**config.mk**
```make
export PLATFORM = asap7
export DESIGN_NAME = icache_flat
export DESIGN_NICKNAME = d
export VERILOG_FILES = /design/src/rtl/icache_if.sv /design/src/rtl/icache.sv /design/src/flat_wrapper.sv
export SDC_FILE = /design/constraint.sdc
export NUM_CORES = 1
export LEC_CHECK = 0
export BUFFER_PORTS_ARGS = -buffer_cell BUFx2_ASAP7_75t_R
export CORE_MARGIN = 1.5
export CORE_UTILIZATION = 44
export CORNER = TC
export CTS_BUF_LIST = BUFx4_ASAP7_75t_R BUFx8_ASAP7_75t_R
export CTS_CLUSTER_DIAMETER = 50
export DETAILED_ROUTE_END_ITERATION = 12
export HOLD_SLACK_MARGIN = 3.0
export SYNTH_ARGS = -nofsm -noshare
export SYNTH_HDL_FRONTEND = slang
export SYNTH_SLANG_ARGS = --single-unit
export TNS_END_PERCENT = 100
```
**constraint.sdc**
```tcl
# times in ps, capacitances in fF
create_clock -name CLK -period 482 [get_ports CLK]
set_clock_uncertainty 20 [all_clocks]
set_input_delay 24.1 -clock CLK [delete_from_list [all_inputs] [get_ports CLK]]
set_output_delay 24.1 -clock CLK [all_outputs]
set_load 1 [all_outputs]
```
**src/rtl/icache_if.sv**
```systemverilog
// Fetch-side and memory-side signals of the direct-mapped instruction cache.
// The slave view belongs to the cache. The master view is the datapath and memory together.
interface icache_if;
  logic        imemREN;
  logic [31:0] imemaddr;
  logic        ihit;
  logic [31:0] imemload;
  logic        flush;
  logic        iREN;
  logic [31:0] iaddr;
  logic        iwait;
  logic [31:0] iload;

  modport slave (
    input  imemREN, imemaddr, flush, iwait, iload,
    output ihit, imemload, iREN, iaddr
  );

  modport master (
    output imemREN, imemaddr, flush, iwait, iload,
    input  ihit, imemload, iREN, iaddr
  );
endinterface

```
**src/rtl/icache.sv**
```systemverilog
// Direct-mapped, one-word-per-line instruction cache with zero-wait hits and
// a blocking IDLE/FILL refill engine that always completes to the latched miss address.
module icache #(
  parameter int SETS = 16
) (
  input  logic    CLK,
  input  logic    RST,
  icache_if.slave bus
);
  localparam int IDX_W = $clog2(SETS);
  localparam int TAG_W = 30 - IDX_W;

  typedef enum logic {IDLE = 1'b0, FILL = 1'b1} state_t;

  state_t            state;
  state_t            next_state;

  logic [SETS-1:0]   valid;
  logic [TAG_W-1:0]  tag_arr  [SETS];
  logic [31:0]       data_arr [SETS];
  logic [31:0]       miss_addr;
  logic              drop;

  logic [IDX_W-1:0]  req_idx;
  logic [TAG_W-1:0]  req_tag;
  logic [IDX_W-1:0]  fill_idx;
  logic [TAG_W-1:0]  fill_tag;
  logic              hit;
  logic              miss;
  logic              fill_done;
  logic              fill_we;
  logic              unused_byte_bits;

  assign req_idx  = bus.imemaddr[IDX_W+1:2];
  assign req_tag  = bus.imemaddr[31:IDX_W+2];
  assign fill_idx = miss_addr[IDX_W+1:2];
  assign fill_tag = miss_addr[31:IDX_W+2];
  assign unused_byte_bits = ^bus.imemaddr[1:0];

  // A flush in flight hides every line, including the one being probed this cycle.
  assign hit = (state == IDLE) && bus.imemREN && !bus.flush &&
               valid[req_idx] && (tag_arr[req_idx] == req_tag);
  assign miss      = (state == IDLE) && bus.imemREN && !hit;
  assign fill_done = (state == FILL) && !bus.iwait;
  // A fill overlapped by any flush is discarded so stale data never becomes visible.
  assign fill_we   = fill_done && !drop && !bus.flush;

  always_ff @(posedge CLK or posedge RST) begin
    if (RST) state <= IDLE;
    else     state <= next_state;
  end

  always_comb begin
    next_state = state;
    case (state)
      IDLE: if (miss)      next_state = FILL;
      FILL: if (fill_done) next_state = IDLE;
    endcase
  end

  always_comb begin
    bus.ihit     = 1'b0;
    bus.imemload = '0;
    bus.iREN     = 1'b0;
    bus.iaddr    = '0;
    case (state)
      IDLE: begin
        bus.ihit     = hit;
        bus.imemload = hit ? data_arr[req_idx] : '0;
      end
      FILL: begin
        bus.iREN  = 1'b1;
        bus.iaddr = miss_addr;
      end
    endcase
  end

  always_ff @(posedge CLK or posedge RST) begin
    if (RST) begin
      valid <= '0;
    end else if (bus.flush) begin
      valid <= '0;
    end else if (fill_we) begin
      valid[fill_idx] <= 1'b1;
    end
  end

  always_ff @(posedge CLK or posedge RST) begin
    if (RST) begin
      miss_addr <= '0;
    end else if (miss) begin
      miss_addr <= {bus.imemaddr[31:2], 2'b00};
    end
  end

  always_ff @(posedge CLK or posedge RST) begin
    if (RST) begin
      drop <= 1'b0;
    end else if (state == FILL) begin
      drop <= fill_done ? 1'b0 : (drop | bus.flush);
    end else begin
      drop <= 1'b0;
    end
  end

  // Tag and data storage carry no reset; the valid bits alone decide hits.
  always_ff @(posedge CLK) begin
    if (fill_we) begin
      tag_arr[fill_idx]  <= fill_tag;
      data_arr[fill_idx] <= bus.iload;
    end
  end
endmodule
```
**src/flat_wrapper.sv**
```systemverilog
// flat-port wrapper written by rule: the top's interface ports become plain ports
module icache_flat 
#(
  parameter int SETS = 16
)
  (CLK, RST, bus_imemREN, bus_imemaddr, bus_flush, bus_iwait, bus_iload, bus_ihit, bus_imemload, bus_iREN, bus_iaddr);
  icache_if bus_i ();
  input  logic CLK;
  input  logic RST;
  input wire logic [$bits(bus_i.imemREN)-1:0] bus_imemREN;
  input wire logic [$bits(bus_i.imemaddr)-1:0] bus_imemaddr;
  input wire logic [$bits(bus_i.flush)-1:0] bus_flush;
  input wire logic [$bits(bus_i.iwait)-1:0] bus_iwait;
  input wire logic [$bits(bus_i.iload)-1:0] bus_iload;
  output wire logic [$bits(bus_i.ihit)-1:0] bus_ihit;
  output wire logic [$bits(bus_i.imemload)-1:0] bus_imemload;
  output wire logic [$bits(bus_i.iREN)-1:0] bus_iREN;
  output wire logic [$bits(bus_i.iaddr)-1:0] bus_iaddr;
  assign bus_i.imemREN = bus_imemREN;
  assign bus_i.imemaddr = bus_imemaddr;
  assign bus_i.flush = bus_flush;
  assign bus_i.iwait = bus_iwait;
  assign bus_i.iload = bus_iload;
  assign bus_ihit = bus_i.ihit;
  assign bus_imemload = bus_i.imemload;
  assign bus_iREN = bus_i.iREN;
  assign bus_iaddr = bus_i.iaddr;
  icache #(.SETS(SETS)) u_core (.CLK(CLK), .RST(RST), .bus(bus_i));
endmodule
```
## Yosys cells after proc, flatten, opt, wreduce, memory -nomap -nowiden

Memories as Yosys holds them, arrays and structs flattened.
Index checks and enable logic that the tools add are counted.

| word-level totals | value |
|---|---|
| bits in registers | 48 |
| bits in writable memories | 928 |
| input port bits | 69 |
| output and inout port bits | 66 |
| logic and storage cells | 45 |
| memories kept | 2 |

| operators by class | value |
|---|---|
| magnitude comparators | 3 |
| equality and inequality tests | 1 |
| muxes and demuxes | 18 |
| bitwise gates (word level) | 3 |
| reduce and logical (&&, ||, !) cells | 14 |

Memories:

| memory | words | bits a word | read ports | clocked after Yosys merged registers in | write ports | line | text |
|---|---|---|---|---|---|---|---|
| u_core.data_arr | 16 | 32 | 1 | 0 | 1 | icache.sv:20 | `logic [31:0] data_arr [SETS];` |
| u_core.tag_arr | 16 | 26 | 1 | 0 | 1 | icache.sv:19 | `logic [TAG_W-1:0] tag_arr [SETS];` |

Operator list:

| operator | count |
|---|---|
| two-way mux 32 bit | 3 |
| two-way mux 16 bit | 2 |
| equality test 26 bit | 1 |
| bitwise OR 16 bit | 1 |
| < comparator 4 x 5 -> 1 bit, second input constant | 2 |
| two-way mux 1 bit | 10 |
| logical AND 1 bit | 9 |
| binary-select mux 1 bit (select 4 bit) | 1 |
| demux 1 bit (select 4 bit) | 1 |
| >= comparator 4 x 1 -> 1 bit, second input constant | 1 |
| logical NOT 1 bit | 4 |
| one-hot mux 1 bit (2 select lines) | 1 |
| nonzero test 2 bit | 1 |
| inverter 1 bit | 1 |
| bitwise OR 1 bit | 1 |

## Logic depth before layout (Yosys ltp)

Gate-level depths: netlist (run 1).

| logic depth | value |
|---|---|
| depth in word-level cells | 9 |
| mapped depth | 14 |
| gate-level depth less buffers | 9 |

## Worst setup path before layout (run 1)

Ideal clock, no wire load.

| timing path | value |
|---|---|
| path type | input-to-output |
| from | input bus_imemaddr[3] |
| to | output bus_imemload[10] |
| arrival time | 397.3 ps |
| required time | 437.9 ps |
| setup slack | 40.6 ps |
| stages on the path | 12 |
| path buffers | 4 |
| path through | BUFx3 BUFx6f AND2x2 BUFx2 AOI21x1 AO33x2 OAI21x1 AND5x1 AND5x1 AND5x2 BUFx4f OA21x2 |

| between the ends | value |
|---|---|
| cells in the longest elaborated chain, start to end | 6 |
| elaborated cells between the ends (all ways) | 9 |
| classes of those cells | eq/ne: 1; mux: 4; reduce/logical: 2; memory: 2 |

Ends and longest elaborated chain:

| what | line | text |
|---|---|---|
| from (decl) | flat_wrapper.sv:11 | `input wire logic [$bits(bus_i.imemaddr)-1:0] bus_imemaddr;` |
| branches (longest 4 deep; another with memory (16 x 26 bit)) | -- |  |
| two-way mux 32 bit * | icache.sv:69 | `bus.imemload = hit ? data_arr[req_idx] : '0;` |
| two-way mux 32 bit * | icache.sv:66 | `case (state)` |
| to (decl) | flat_wrapper.sv:16 | `output wire logic [$bits(bus_i.imemload)-1:0] bus_imemload;` |

Every way passes the cells marked *. The select of a mux whose other input is x is not followed.

## Worst setup path after layout (run 1)

| timing path | value |
|---|---|
| from | memory u_core.tag_arr[15][10] (netlist bit) |
| to | output bus_imemload[30] |

| between the ends | value |
|---|---|
| cells in the longest elaborated chain, start to end | 5 |

Ends and longest elaborated chain:

| what | line | text |
|---|---|---|
| from (decl) | icache.sv:19 |  |
| memory (16 x 26 bit) | -- |  |
| equality test 26 bit | icache.sv:42 | `valid[req_idx] && (tag_arr[req_idx] == req_tag);` |
| logical AND 1 bit | icache.sv:42 |  |
| two-way mux 32 bit | icache.sv:69 |  |
| two-way mux 32 bit | icache.sv:66 |  |

Every way passes these cells.

==> results.toml, run 1 <==
[critical_path]
crit_type = "flop to output port"
r2r_cells = 14
reg2reg_from = "u_core.tag_arr[15][5]$_DFFE_PP_"
arrival_ps = 530
critPathCaptureType = "output port"
cp_slowest_stage_delay_ps = 59
slowest_stage = "DFFHQNx1"
crit_chain = "NAND2x1, OA211x2, OR3x1, AO33x2, OAI21x1, AND5x1, AND5x1, AND5x2, BUFx12f, BUFx12f, OA21x2, BUFx3"
path_max_fanout = 6
r2r_end = "u_core.miss_addr[20]$_DFFE_PP0P_"
crit_path_start_kind = "flop"
required_ps = 438
reg2reg_slack_ps = 4

[place]
routabilityCongestion = 0.6086
portBuffers = 130
dp_hpwl_um = 12440
dp.cells = 5933
dpl-instance-area_um2 = 714.3

[detailed_routing]
ant_nets = 0
wl_per_cell_um = 3.077
routed_via_density = 8.289
drt_wl_total_um = 19950
drt_iter0_markers = 1263
drt_first_pass_iters = 6
num_vias = 53730
drcViolationCount = 0

[run_status]
status = "finished with violations"
violations = "slew limit, setup timing"

[logic_synthesis]
synth_area_leader_cell = "DFFHQNx1"
synth_xor_area_share_pct = 0.1147
async_flop_share_pct = 4.918
synth-simple-area-share_pct = 22.32
syn_area_um2 = 699.3
yosys_warnings = 1
yosysSeqAreaShare_pct = 41.30
ys.flop_type = "DFFHQNx1"
synth_comb_area_leader = "compound AO/OA/AOI/OAI gates"
syn_inst = 5618
synth_top_area_share_pct = 38.70
synth-seq-cells = 976
netlist_top_cells_area = "DFFHQNx1 (39%), AO21x1 (10%), NAND2x1 (9.4%)"
synth_cell_types = 41
synth_compound_area_share_pct = 27.59
yosys.area_share.adder_pct = 0
syn_area_per_cell_um2 = 0.1245

[clocking]
cts.sinks = 976
cts_tree = "built"
clk_latency_ps = 107
cts_root_buf = "BUFx8"
cts_buffer_depth = 3
cts_inserted_buffers = 118
path_clk_slew_ps = 16
htreeDepth = 3

[global_routing]
grt_overflow_total = 0
grt_pass1_wl_um = 28490
grt.total_usage_pct = 12.50
grt_start_max_net_pins = 150
grt_pass1_vias = 45530

[finish]
register_area_um2 = 288.8
final_common_cell = "DFFHQNx1"
final_cell_mix = "DFFHQNx1 (928), AO21x1 (805), NAND2x1 (752), OA21x2 (511), INVx1 (482)"
layout-drive-gt1-share_pct = 33.02
num-fill-cells = 8163
area_delta_synth_final_pct = 10.48
final_cells = 6482
fin_nets = 6098
fin_area_um2 = 772.6
multi_input_area_um2 = 350.0
antenna_cells = 0

[floorplan]
die_y_um = 42.87
dieArea_um2 = 1837
start_util_pct = 44.21
core-area_um2 = 1582
die_w_um = 42.87
ioPinCount = 135
rows = 147

[sta]
finalCritPeriodShare_pct = 119.1
fin_ws_ps = -91.91
max-slew-margin-rel_pct = -2.572
rsz0062_at_grt = "true"
setup_viol = 33
max_freq_mhz = 1742
hold_violations = 0
worst_pin_slew_ps = 328.2
holdWs_ps = 15.63
period_needed_ps = 573.9
drv_slew = 23

[power_and_ir_drop]
pwr_density_cell_nw_per_um2 = 11940
ir_drop_mv = 3.154
power_w = 0.009222
leakagePower_nw = 701.3

[flow_run]
maxCapViolCount = 0

[min_path]
worstHoldPathCells = 6
hp-class = "input pin to flop"
worstHoldStart = "bus_iload[28]"
hold_end = "u_core.data_arr[5][28]$_DFFE_PP_"
## how the worst max path moves through the flow
stage                                startpoint                to  slack, ps  depth (start not counted)
3_3_place_gp                    bus_imemaddr[2]  bus_imemload[14]        -20                         14
3_5_place_dp                    bus_imemaddr[2]  bus_imemload[19]        -23                         14
4_1_cts        u_core.tag_arr[15][10]$_DFFE_PP_  bus_imemload[30]        -99                         12
2_1_floorplan                   bus_imemaddr[3]  bus_imemload[10]         41                         12
5_1_grt         u_core.tag_arr[15][5]$_DFFE_PP_   bus_imemload[5]       -110                         12
6_report       u_core.tag_arr[15][10]$_DFFE_PP_  bus_imemload[30]        -92                         12
## where the power goes
| part | total, W | internal (W) | switching, W |
|---|---|---|---|
| Clock | 0.00207 | 0.00119 | 0.000886 |
| Combinational | 0.00270 | 0.00151 | 0.00120 |
| Sequential | 0.00445 | 0.00391 | 0.000532 |
## kinds of logic after synthesis
family / after synthesis
AO/OA/AOI/OAI: 1876
AND/OR/NAND/NOR: 1748
buffers and inverters: 1011
flip-flops: 976
XOR/XNOR: 5
other: 2
## worst max-delay path: cells and delay by family, from the launching register on
family / cells / cell delay [ps]
and+or+nand+nor: 5 / 167
AOI/OAI and AO/OA: 4 / 120
buffers and inverters: 3 / 63
DFF: 1 / 59
## per-stage QoR
stage / util (%) / setup TNS [ps] / setup slack (ps)
finish: 48.85 / -2917 / -91.91
global route: 48.85 / -3511 / -109.6
CTS: 48.78 / -3193 / -99.46
detailed placement: 45.16 / -984.7 / -22.87
global placement: 45.16 / -985.3 / -20.40
floorplan: - / 0 / 40.55
## state kept, by name, indices dropped and copies added (netlist names)
register	cells
u_core.data_arr	512
u_core.tag_arr	416
u_core.miss_addr	30
u_core.valid	16
u_core.drop	1
u_core.state	1
## cells in the mapped netlist, types with 3 or more instances
cell and n:
AND2x2 59, AND3x1 291, AND4x1 18, AND5x1 20, AO211x2 31, AO21x1 805
AO221x1 3, AO22x1 5, AO32x1 15, AO33x2 14, AOI211x1 4, AOI21x1 47
AOI22x1 10, BUFx2 493, BUFx3 23, BUFx4f 3, BUFx6f 3, DFFASRHQNx1 48
DFFHQNx1 928, INVx1 485, NAND2x1 752, NAND3x1 15, NOR2x1 412, NOR3x1 5
OA211x2 395, OA21x2 511, OA22x2 3, OA33x2 3, OAI21x1 27, OR2x2 18
OR3x1 120, OR4x1 30, OR5x1 7, XNOR2x2 5
## final cells by class
cell class / count / area share (%)
clock buffers: 190 / 3.878
multi-input cells: 3629 / 45.30
clock inverters: 15 / 0.2019
repair buffers: 767 / 8.788
inverters: 487 / 2.778
tie cells: 50 / 0.2831
flip-flops and latches: 976 / 37.38
well taps: 368 / 1.389
## repair_timing
action / CTS / global route
setup endpoints to repair: 33 / 60
endpoints found under the hold margin: 608 / 0
gates resized for setup: 29 / 4
hold buffers: 319 / 0
pin swaps: 11 / 7
gates cloned: 3 / 3
setup buffers: 13 / 6
## per-layer routing
metal / track usage [%] / routed length (um)
M4: 2.862 / 2085
M3: 25.35 / 9580
M5: 1.516 / 330
M6: 0 / 4
M2: 30.98 / 7947
M7: 0 / 0
No activity file was read; power rests on OpenSTA's default activity.
==> run 2, diff against run 1 <==
- SETUP_SLACK_MARGIN: not set -> 2.0
==> run 2 against run 1 <==
Compared with the run above:
- the run ends with setup timing unresolved
- flip-flop and latch count unchanged
- largest power group unchanged
- combinational power hardly changed
- critical path depth stayed put
- global-route usage is essentially flat
- first-iteration DRC count is 3.6% higher
- die area is the same
- largest cell class unchanged
- clock-buffer cell count unchanged
- final area hardly changed
==> results.toml, run 2 (same netlist as run 1, synthesis figures left out) <==
[run_status]
status = "finished with violations"
violations = "setup timing"

[critical_path]
arrival_ps = 527
critPathCaptureType = "output port"
crit_end = "bus_imemload[30]"
crit_path_start_kind = "flop"
crit_type = "flop to output port"
critPathLaunch = "u_core.tag_arr[15][10]$_DFFE_PP_"
r2r_end = "u_core.miss_addr[13]$_DFFE_PP0P_"
r2r_cells = 13
path_max_fanout = 6
reg2reg_from = "u_core.tag_arr[15][5]$_DFFE_PP_"
reg2reg_slack_ps = -1
required_ps = 438

[detailed_routing]
wl_per_cell_um = 3.075
drt-m2-wl_um = 7905
routed_via_density = 8.245
drt_first_pass_iters = 4
top_layer = "M6"
drt_wl_total_um = 19940
drcViolationCount = 0
ant_nets = 0
drt_iter0_markers = 1309
wl_m3_um = 9581
wl_m4_um = 2113
num_vias = 53450

[sta]
hold_violations = 0
setup_viol = 41
worst_pin_slew_ps = 287.4
period_needed_ps = 571.3
drv_slew = 0
max_freq_mhz = 1750
rsz0062_at_grt = "true"
finalCritPeriodShare_pct = 118.5
max-slew-margin-rel_pct = 10.18
fin_ws_ps = -89.30
holdWs_ps = 15.51

[place]
routabilityCongestion = 0.6086
dpl-instance-area_um2 = 714.3
portBuffers = 130
dp.cells = 5933
dp_hpwl_um = 12440

[floorplan]
dieArea_um2 = 1837
rows = 147
die_w_um = 42.87
core-area_um2 = 1582
ioPinCount = 135
start_util_pct = 44.21
die_y_um = 42.87

[clocking]
cts_inserted_buffers = 118
path_clk_slew_ps = 16
htreeDepth = 3
cts_buffer_depth = 3
cts_root_buf = "BUFx8"
cts_tree = "built"
clk_latency_ps = 107
cts.sinks = 976

[global_routing]
grt_overflow_total = 0
grt_start_max_net_pins = 150
grt_pass1_vias = 45550
grt.total_usage_pct = 12.51
grt_pass1_wl_um = 28510

[finish]
top_regs = "u_core.data_arr x512, u_core.tag_arr x416, u_core.miss_addr x30"
final_cells = 6483
largest_register_ffs = 512
utilization_pct = 48.86
top_register = "u_core.data_arr"
final_cell_mix = "DFFHQNx1 (928), AO21x1 (805), NAND2x1 (752), OA21x2 (511), INVx1 (482)"
antenna_cells = 0
area_delta_synth_final_pct = 10.50
layout-drive-gt1-share_pct = 33.03
fin_nets = 6099
fin_area_um2 = 772.8
final_common_cell = "DFFHQNx1"
num-fill-cells = 8156

[power_and_ir_drop]
internal_power_w = 0.006607
pwr_density_cell_nw_per_um2 = 11930
leakagePower_nw = 701.5
power.share.switching_pct = 28.35
pwr-share-seq_pct = 48.2
power_w = 0.009222
combPwrFrac_pct = 29.3
ir_drop_mv = 3.158
clkPwrFrac_pct = 22.5
p_sw_w = 0.002614

[flow_run]
maxCapViolCount = 0

[min_path]
hp-class = "input pin to flop"
## run 2: timing repair
action                                  in CTS  in global routing
setup buffers                               13                  6
cloned                                       3                  5
pin swaps                                   11                  7
resized for setup                           29                  6
hold endpoints to repair                   608                  0
hold buffers                               318                  0
endpoints found under the setup margin      33                 62
## run 2: worst min path at each step
stage,end,startpoint,depth (start not counted)
final,u_core.data_arr[5][28]$_DFFE_PP_,bus_iload[28],6
after floorplan,u_core.state$_DFF_PP0_,bus_iwait,1
after global placement,u_core.state$_DFF_PP0_,bus_iwait,2
after detailed placement,u_core.state$_DFF_PP0_,bus_iwait,2
after global routing,u_core.data_arr[1][14]$_DFFE_PP_,bus_iload[14],6
after CTS,u_core.data_arr[9][15]$_DFFE_PP_,bus_iload[15],6
## run 2: per-stage QoR
stage / setup TNS, ps / setup WS, ps
floorplan: 0 / 40.55
global route: -3562 / -109.6
global placement: -985.3 / -20.40
detailed placement: -984.7 / -22.87
finish: -2842 / -89.30
CTS: -3193 / -99.46
## run 2: layout make-up
type	instances	area (um2)	area share (%)
multi-input combinational	3629	350.0	45.29
sequential	976	288.8	37.37
timing repair buffer	768	68.06	8.807
clock buffer	190	29.96	3.877
inverter	487	21.46	2.777
tap	368	10.73	1.389
tie	50	2.187	0.2830
clock inverter	15	1.560	0.2019
## run 2: layer usage
layer	vias to the layer above	GRT usage, %
M1	19720	-
M2	30090	30.89
M3	3314	25.34
M4	320	2.984
M5	12	1.537
M6	0	0
M7	-	0
## run 2: critical path, stage by stage (launching register included)
cell and delay [ps]:
DFFHQNx1 60, NAND2x1 11, OA211x2 34, OR3x1 33, AO33x2 46, OAI21x1 17
AND5x1 43, AND5x1 41, AND5x2 38, BUFx12f 21, BUFx12f 25, OA21x2 23
BUFx3 17
## run 2: power groups by stage
stage	registers, W	clock network (W)	logic (W)
finish	0.00445	0.00207	0.00270
detailed placement	0.00453	0	0.00257
floorplan	0.00446	0	0.00228
global placement	0.00453	0	0.00255
CTS	0.00445	0.00208	0.00268
global route	0.00449	0.00216	0.00283
==> run 3, diff against run 2 <==
- CAP_MARGIN: not set -> 20
- CORE_ASPECT_RATIO: not set -> 1.2
==> run 3 against run 2 <==
Compared with the run above:
- the flow still finishes with violations (setup timing)
- flip-flop and latch count stayed put
- wire length about the same
- sequential power barely moved
- via count is 0.59% lower
- die area about the same
- non-clock buffer count fell by 54
- maximum frequency fell by 1.7%
- worst hold slack got worse by 1.6 ps
- critical path type unchanged
- critical endpoint is now bus_imemload[20]
==> results.toml, run 3 (same netlist as run 1, synthesis figures left out) <==
[sta]
drv_slew = 0
setup_viol = 33
max_freq_mhz = 1722
max-slew-margin-rel_pct = 13.78
hold_violations = 0
worst_pin_slew_ps = 275.9
period_needed_ps = 580.9
fin_ws_ps = -98.89
holdWs_ps = 13.94
rsz0062_at_grt = "true"
finalCritPeriodShare_pct = 120.5

[critical_path]
arrival_ps = 537
path_buf_inv = 3
path_delay_family = "simple AND/OR/NAND/NOR gates"
crit_type = "flop to output port"
critPathCaptureType = "output port"
crit_path_start_kind = "flop"
cp_slowest_stage_delay_ps = 57
reg2reg_slack_ps = 9
critPathMostFrequentCell = "AND5x1"
slowest_stage = "DFFHQNx1"
crit_chain = "NAND2x1, OA211x2, OR3x1, AO33x2, OAI21x1, AND5x1, AND5x1, AND5x2, BUFx6f, BUFx12f, OA21x2, BUFx3"
required_ps = 438
path_max_fanout = 10

[power_and_ir_drop]
leakagePower_nw = 695.6
p_sw_w = 0.002618
pwr-share-seq_pct = 48.0
internal_power_w = 0.006635
clkPwrFrac_pct = 22.9
power.share.switching_pct = 28.29
combPwrFrac_pct = 29.1
power_w = 0.009253
pwr_density_cell_nw_per_um2 = 12020
ir_drop_mv = 3.798

[global_routing]
grt.total_usage_pct = 12.55
grt_start_max_net_pins = 141
grt_pass1_wl_um = 28510
grt_pass1_vias = 45470
grt_overflow_total = 0

[finish]
largest_register_ffs = 512
antenna_cells = 0
top_register = "u_core.data_arr"
final_cells = 6469
final_common_cell = "DFFHQNx1"
fin_area_um2 = 769.9
layout-drive-gt1-share_pct = 32.48
fin_nets = 6041
final_cell_mix = "DFFHQNx1 (928), AO21x1 (805), NAND2x1 (752), OA21x2 (511), INVx1 (483)"
area_delta_synth_final_pct = 10.10
top_regs = "u_core.data_arr x512, u_core.tag_arr x416, u_core.miss_addr x30"
utilization_pct = 48.74

[place]
portBuffers = 130
routabilityCongestion = 0.6196
dp_hpwl_um = 12260
dp.cells = 5930
dpl-instance-area_um2 = 712.0

[clocking]
cts_tree = "built"
path_clk_slew_ps = 16
clk_latency_ps = 107
cts_inserted_buffers = 114
cts_root_buf = "BUFx8"
htreeDepth = 3
cts_buffer_depth = 3
cts.sinks = 976

[detailed_routing]
routed_via_density = 8.214
drt_iter0_markers = 1222
drcViolationCount = 0
drt_wl_total_um = 19950
drt_first_pass_iters = 4
num_vias = 53140
ant_nets = 0
wl_per_cell_um = 3.084

[floorplan]
core-area_um2 = 1580
start_util_pct = 44.27
die_w_um = 39.39
ioPinCount = 135
die_y_um = 46.67
rows = 161
dieArea_um2 = 1838

[run_status]
violations = "setup timing"
status = "finished with violations"

[flow_run]
maxCapViolCount = 0

[min_path]
hp-class = "input pin to flop"
==> run 3: cell count changes in the layout (fill, tap and decap cells not counted), moves of 6 or more <==
cell    delta
BUFx6f    -12
BUFx8      +6
BUFx3     -27
BUFx2     -17
==> run 3: power groups by stage <==
stage / Sequential [W] / Combinational (W) / Clock (W)
floorplan: 0.00446 / 0.00228 / 0
global placement: 0.00453 / 0.00256 / 0
detailed placement: 0.00453 / 0.00257 / 0
CTS: 0.00444 / 0.00267 / 0.00212
global route: 0.00449 / 0.00282 / 0.00220
finish: 0.00444 / 0.00269 / 0.00212
==> run 3: worst min-delay path: cells and delay by family <==
family                 cells  cell delay [ps]
AOI/OAI and AO/OA          2               34
buffers and inverters      5               96
==> run 3: routing by layer <==
metal  global-route usage, %  up-vias  routed length [um]
M1                         -    19620                   -
M2                     30.05    29790                7693
M3                     25.89     3428                9688
M4                     3.036      300                2178
M5                     1.970        7                 374
M6                         0        0                  13
M7                         0        -                   0
==> run 3: what timing repair did <==
item                                    CTS  global route
hold buffers                            319             0
pin swaps                                 1             1
cloned                                    0             3
resized for setup                        35             7
endpoints found under the hold margin   606             0
setup buffers                             3             3
endpoints found under the setup margin   33            40
==> run 3: path summary, 6_finish.rpt <==
check | to | depth (start not counted) | start
min reg2reg | u_core.tag_arr[3][11]$_DFFE_PP_ | 1 | u_core.tag_arr[3][11]$_DFFE_PP_
max reg2reg | u_core.miss_addr[10]$_DFFE_PP0P_ | 12 | u_core.tag_arr[15][5]$_DFFE_PP_
min | u_core.miss_addr[9]$_DFFE_PP0P_ | 7 | bus_imemaddr[9]
min in group asynchronous | u_core.valid[13]$_DFFE_PP0P_ | 9 | RST
max in group asynchronous | u_core.miss_addr[30]$_DFFE_PP0P_ | 9 | RST
max | bus_imemload[20] | 12 | u_core.tag_arr[13][10]$_DFFE_PP_
==> run 3: area by class of cell <==
type | instances | area (um2)
tie cells | 50 | 2.187
inverters | 487 | 21.46
flip-flops and latches | 976 | 288.8
clock buffers | 195 | 30.91
multi-input cells | 3629 | 350.0
fillers | 8144 | 809.9
repair buffers | 714 | 63.47
clock inverters | 15 | 1.341
well taps | 403 | 11.75
==> run 3: metrics by stage <==
stage	setup TNS [ps]	worst slack, ps
after floorplan	0	40.55
after global placement	-774.7	-19.46
after detailed placement	-921.8	-22.45
after CTS	-3159	-97.97
after global routing	-3625	-114.9
final	-3089	-98.89
